--- src/rtl/reg_read_stage.sv ---
// reg_read_stage: decode/operand-read stage.
// Holds the 32x32 register file (write port driven by write-back), reads rs/rt
// with same-cycle write-through bypass, detects load-use hazards and registers
// operands into the ID/EX pipeline register.
// Optional: define STALL_COUNT_EN to add a saturating StallCount output.
module reg_read_stage #(
    parameter int DATA_WIDTH = 32,
    parameter int ADDR_WIDTH = 5,
    parameter int REG_COUNT  = 32
) (
    input  logic                  Clock,
    input  logic                  Reset,
    input  logic [31:0]           Instruction,
    input  logic                  InstValid,
    input  logic                  Flush,
    input  logic                  RegWrite,
    input  logic [ADDR_WIDTH-1:0] rDestSelected,
    input  logic [DATA_WIDTH-1:0] regWriteData,
    input  logic                  EX_MemRead,
    input  logic [ADDR_WIDTH-1:0] EX_rDest,
    output logic                  Stall,
    output logic                  OutValid,
    output logic [DATA_WIDTH-1:0] ReadData1,
    output logic [DATA_WIDTH-1:0] ReadData2,
    output logic [ADDR_WIDTH-1:0] OutRs,
    output logic [ADDR_WIDTH-1:0] OutRt,
`ifdef STALL_COUNT_EN
    output logic [DATA_WIDTH-1:0] OutImm,
    output logic [31:0]           StallCount
`else
    output logic [DATA_WIDTH-1:0] OutImm
`endif
);

    localparam logic [5:0] OpRType = 6'h00;
    localparam logic [5:0] OpBeq   = 6'h04;
    localparam logic [5:0] OpBne   = 6'h05;
    localparam logic [5:0] OpSw    = 6'h2B;

    logic [DATA_WIDTH-1:0] regFile [REG_COUNT];

    logic [5:0]            opcode;
    logic [ADDR_WIDTH-1:0] rs;
    logic [ADDR_WIDTH-1:0] rt;
    logic [DATA_WIDTH-1:0] imm;
    logic                  usesRt;
    logic                  wbActive;
    logic [DATA_WIDTH-1:0] rsData;
    logic [DATA_WIDTH-1:0] rtData;

    assign opcode   = Instruction[31:26];
    assign rs       = ADDR_WIDTH'(Instruction[25:21]);
    assign rt       = ADDR_WIDTH'(Instruction[20:16]);
    assign imm      = {{(DATA_WIDTH-16){Instruction[15]}}, Instruction[15:0]};
    assign wbActive = RegWrite && (rDestSelected != '0);

    // Decode which instructions actually consume the rt operand.
    always_comb begin
        usesRt = 1'b0;
        case (opcode)
            OpRType, OpBeq, OpBne, OpSw: usesRt = 1'b1;
            default:                     usesRt = 1'b0;
        endcase
    end

    // Operand read: register 0 is zero, otherwise a same-cycle write-back wins.
    always_comb begin
        rsData = '0;
        rtData = '0;
        if (rs != '0) begin
            rsData = (wbActive && rDestSelected == rs) ? regWriteData : regFile[rs];
        end
        if (rt != '0) begin
            rtData = (wbActive && rDestSelected == rt) ? regWriteData : regFile[rt];
        end
    end

    // Load-use hazard: the load in EX produces a register this instruction needs.
    always_comb begin
        Stall = InstValid && EX_MemRead && (EX_rDest != '0) &&
                ((EX_rDest == rs) || (usesRt && (EX_rDest == rt)));
    end

    // Register file: cleared by reset; register 0 is never written.
    always_ff @(posedge Clock) begin
        if (Reset) begin
            for (int i = 0; i < REG_COUNT; i++) begin
                regFile[i] <= '0;
            end
        end else if (wbActive) begin
            regFile[rDestSelected] <= regWriteData;
        end
    end

    // ID/EX pipeline register: reset, then flush, then stall bubble, then load.
    always_ff @(posedge Clock) begin
        if (Reset || Flush || Stall) begin
            OutValid  <= 1'b0;
            ReadData1 <= '0;
            ReadData2 <= '0;
            OutRs     <= '0;
            OutRt     <= '0;
            OutImm    <= '0;
        end else begin
            OutValid  <= InstValid;
            ReadData1 <= rsData;
            ReadData2 <= rtData;
            OutRs     <= rs;
            OutRt     <= rt;
            OutImm    <= imm;
        end
    end

`ifdef STALL_COUNT_EN
    // Count stalled cycles, saturating at all-ones.
    always_ff @(posedge Clock) begin
        if (Reset) begin
            StallCount <= '0;
        end else if (Stall && (StallCount != '1)) begin
            StallCount <= StallCount + 32'd1;
        end
    end
`endif

endmodule

--- config.mk ---
export PLATFORM = ihp-sg13g2
export DESIGN_NAME = reg_read_stage
export DESIGN_NICKNAME = d
export VERILOG_FILES = /design/src/rtl/reg_read_stage.sv
export SDC_FILE = /design/constraint.sdc
export NUM_CORES = 2
export LEC_CHECK = 0
export BUFFER_PORTS_ARGS = -buffer_cell sg13g2_buf_4
export CORE_ASPECT_RATIO = 1.75
export CORE_UTILIZATION = 40
export CTS_CLUSTER_DIAMETER = 100
export DETAILED_ROUTE_END_ITERATION = 6
export HOLD_SLACK_MARGIN = 0.05
export REMOVE_ABC_BUFFERS = 1
export SYNTH_ARGS = -nofsm -noshare
export SYNTH_HDL_FRONTEND = slang
export SYNTH_SLANG_ARGS = --single-unit
--- constraint.sdc ---
create_clock -name Clock -period 1.3 [get_ports Clock]
set_input_delay 0.065 -clock Clock [delete_from_list [all_inputs] [get_ports Clock]]
set_output_delay 0.065 -clock Clock [all_outputs]
set_load 0.05 [all_outputs]
==> metrics.txt <==
Die Width 444 um; Via Count 57,500; fin cells 8,690; multi-input logic area 53,800 um^2; Setup TNS Final -0.254 ns; Total GRT Usage 0.128; post-CTS setup buffers 0; fin nets 8,747; Yosys top cell area share 0.454; Crit path largest cell delay 0.42 ns; CTS clock-pin slew for the worst setup and hold paths 0.02 ns; total congestion overflow 0; worst setup path class in2reg; CTS tree built; largest cells by area after synthesis dfrbpq_1, mux4_1, o21ai_1; initial core utilization 0.403; status complete, but fails checks; WL/cell 39.3 um; n_diodes 0; post-route ant nets 0; endpoints failing setup 5; most frequent cell after synthesis o21ai_1; IO buf count 187; period utilisation layout 1.07; Synth Warn # 1; Hold WC Path Type in2reg; final wirelength 341,000 um; Slew Limit Headroom 0.841; register bit total from synthesis 1,083; pwr dens 584 nW/um^2; failing checks setup timing; fin area 149,000 um^2; CP startpoint kind primary input; Sequential Area 53,100 um^2; unrepaired setup endpoints after global routing no; vias in the first global route 53,600; H-tree depth 5; dpl ws -0.477 ns; crit path cell chain buf_4 > buf_4 > dlygate4sd3_1 > buf_4 > mux4_1 > nor2_1 > or4_1 > nor4_1 > mux2_1 > and2_1; worst path required time 1.58 ns; area grow syn2layout 27.1%; Worst Skew 0.0166 ns; Num CTS Buffers 177; pin count of the biggest net entering global routing 9; Cells after Synth 6,383; initial antenna violation count 3; Synth area leader dfrbpq_1; Worst EP arrival 1.66 ns; DP Cell Count 8,412; fin crit period 1.39 ns; total power 86.9 mW; drt initial violations 5,436; Max VDD drop 25.8 mV; Seq/Total Area, Yosys 0.454; Residual DRC 0; Rows 188; top post-synthesis cells by count o21ai_1, dfrbpq_1, nand2b_1; CP max FO 8; Area after DPL 138,000 um^2; drt pass-1 iters 5; Die H 750 um; Slew Viols, Final 0; share of layout cells above drive strength 1 0.140; max-fanout violation count 0; Skew-Pair Late Insertion Delay 0.40 ns; Highest Clock Rate 720 MHz; Synth cell types 42; Post-DP HPWL 271,000 um; die area 333,000 um^2; CORE AREA 290,000 um^2; CP dominant cell by count buf_4; Mean Syn Cell Area 18.3 um^2; final hold violations 0; Post-Synthesis Cell Area 117,000 um^2; Filler cells 15,900; first-pass GRT wire length 476,000 um; measured slew at the worst slew-check pin 0.398 ns; DR vias/cell 6.62; clk buf depth 4; Ports 188; leakage power 9970 nW; CP max stage cell dlygate4sd3_1; worst setup margin -0.0886 ns; Max Cap Violations 0; RePlAce Congestion 0.505; # Taps 0; Sink Count 1,083; critical path endpoint category register; Root Buffer buf_16; Primary FF master, synth dfrbpq_1
==> flip-flops by register name (all words and copies together), names as in the netlist <==
name,cells
OutValid,1
OutImm,16
ReadData2,32
OutRt,5
OutRs,5
ReadData1,32
regFile,992
==> layout make-up <==
| cell class | count | area share |
|---|---|---|
| inverter | 15 | 0.000622 |
| timing repair buffer | 1762 | 0.166 |
| sequential | 1083 | 0.357 |
| tie | 1083 | 0.0529 |
| multi-input combinational | 4545 | 0.362 |
| clock buffer | 202 | 0.0616 |
==> layout by cell type, fill, tap and decap left out, drive strengths merged <==
cell type,synthesis,routed
nor4,28,28
dfrbpq,1083,1083
nand2,1076,1076
dlygate4sd3,0,76
nor2,177,177
or4,10,10
or3,6,6
a22oi,84,84
nor2b,17,17
mux2,138,138
xnor2,8,8
nor3,74,74
tiehi,1,1083
and4,6,6
xor2,11,11
buf,739,1888
o21ai,1165,1165
and3,3,3
and2,56,56
nand3,16,16
nand4,13,13
or2,25,25
a21oi,55,55
nand2b,1075,1075
inv,15,15
a221oi,74,74
mux4,423,423
nand3b,5,5
==> critical path: cells and delay by family <==
family | cells | cell delay (ns)
multiplexers | 2 | 0.30
buffers and inverters | 4 | 0.89
AND/OR/NAND/NOR | 4 | 0.40
==> power by group <==
group	total, mW	switching (mW)	internal, mW
Sequential	45.7	0.166	45.5
Combinational	7.12	3.44	3.68
Clock	34.0	11.4	22.6
==> metal layers <==
layer / track usage / up-vias / routed length, um
Metal1: - / 27000 / -
Metal2: 0.335 / 27300 / 177000
Metal5: 0 / - / 260
Metal4: 0.0153 / 40 / 32400
Metal3: 0.177 / 3153 / 132000
==> what timing repair did <==
action                     in CTS  in global routing
hold endpoints to repair     1002                  1
pin swaps                       0                  1
gates resized for setup         3                  9
setup endpoints to repair       9                 12
hold buffers                   75                  1
==> path summary, 6_finish.rpt <==
kind                                                      to  slack (ns)  cells past startpoint                           from
worst min register to register  regFile[31][4]$_SDFFCE_PN0P_        0.31                      2   regFile[31][4]$_SDFFCE_PN0P_
worst max register to register      ReadData2[14]$_SDFF_PP0_        0.07                      6  regFile[26][14]$_SDFFCE_PN0P_
worst max-delay path                ReadData1[29]$_SDFF_PP0_       -0.09                     10                Instruction[21]
worst min-delay path                     OutRt[4]$_SDFF_PP0_        0.21                      4                Instruction[20]
==> through the flow <==
step           utilization  hold slack (ns)
4_1_cts              0.512           0.0564
5_1_grt              0.512           0.0523
6_report             0.512            0.214
3_3_place_gp         0.476            0.215
2_1_floorplan            -            0.152
3_5_place_dp         0.476            0.216
==> cells by family after synthesis <==
logic type | count (synthesis) | share of synthesized area
and+or+nand+nor | 2587 | 0.186
AOI/OAI and AO/OA | 1378 | 0.112
DFF | 1083 | 0.454
buffers and inverters | 754 | 0.0869
muxes | 561 | 0.159
xor gates and xnor gates | 19 | 0.00236
other | 1 | 0.0000620
No activity file was read; power rests on OpenSTA's default activity.
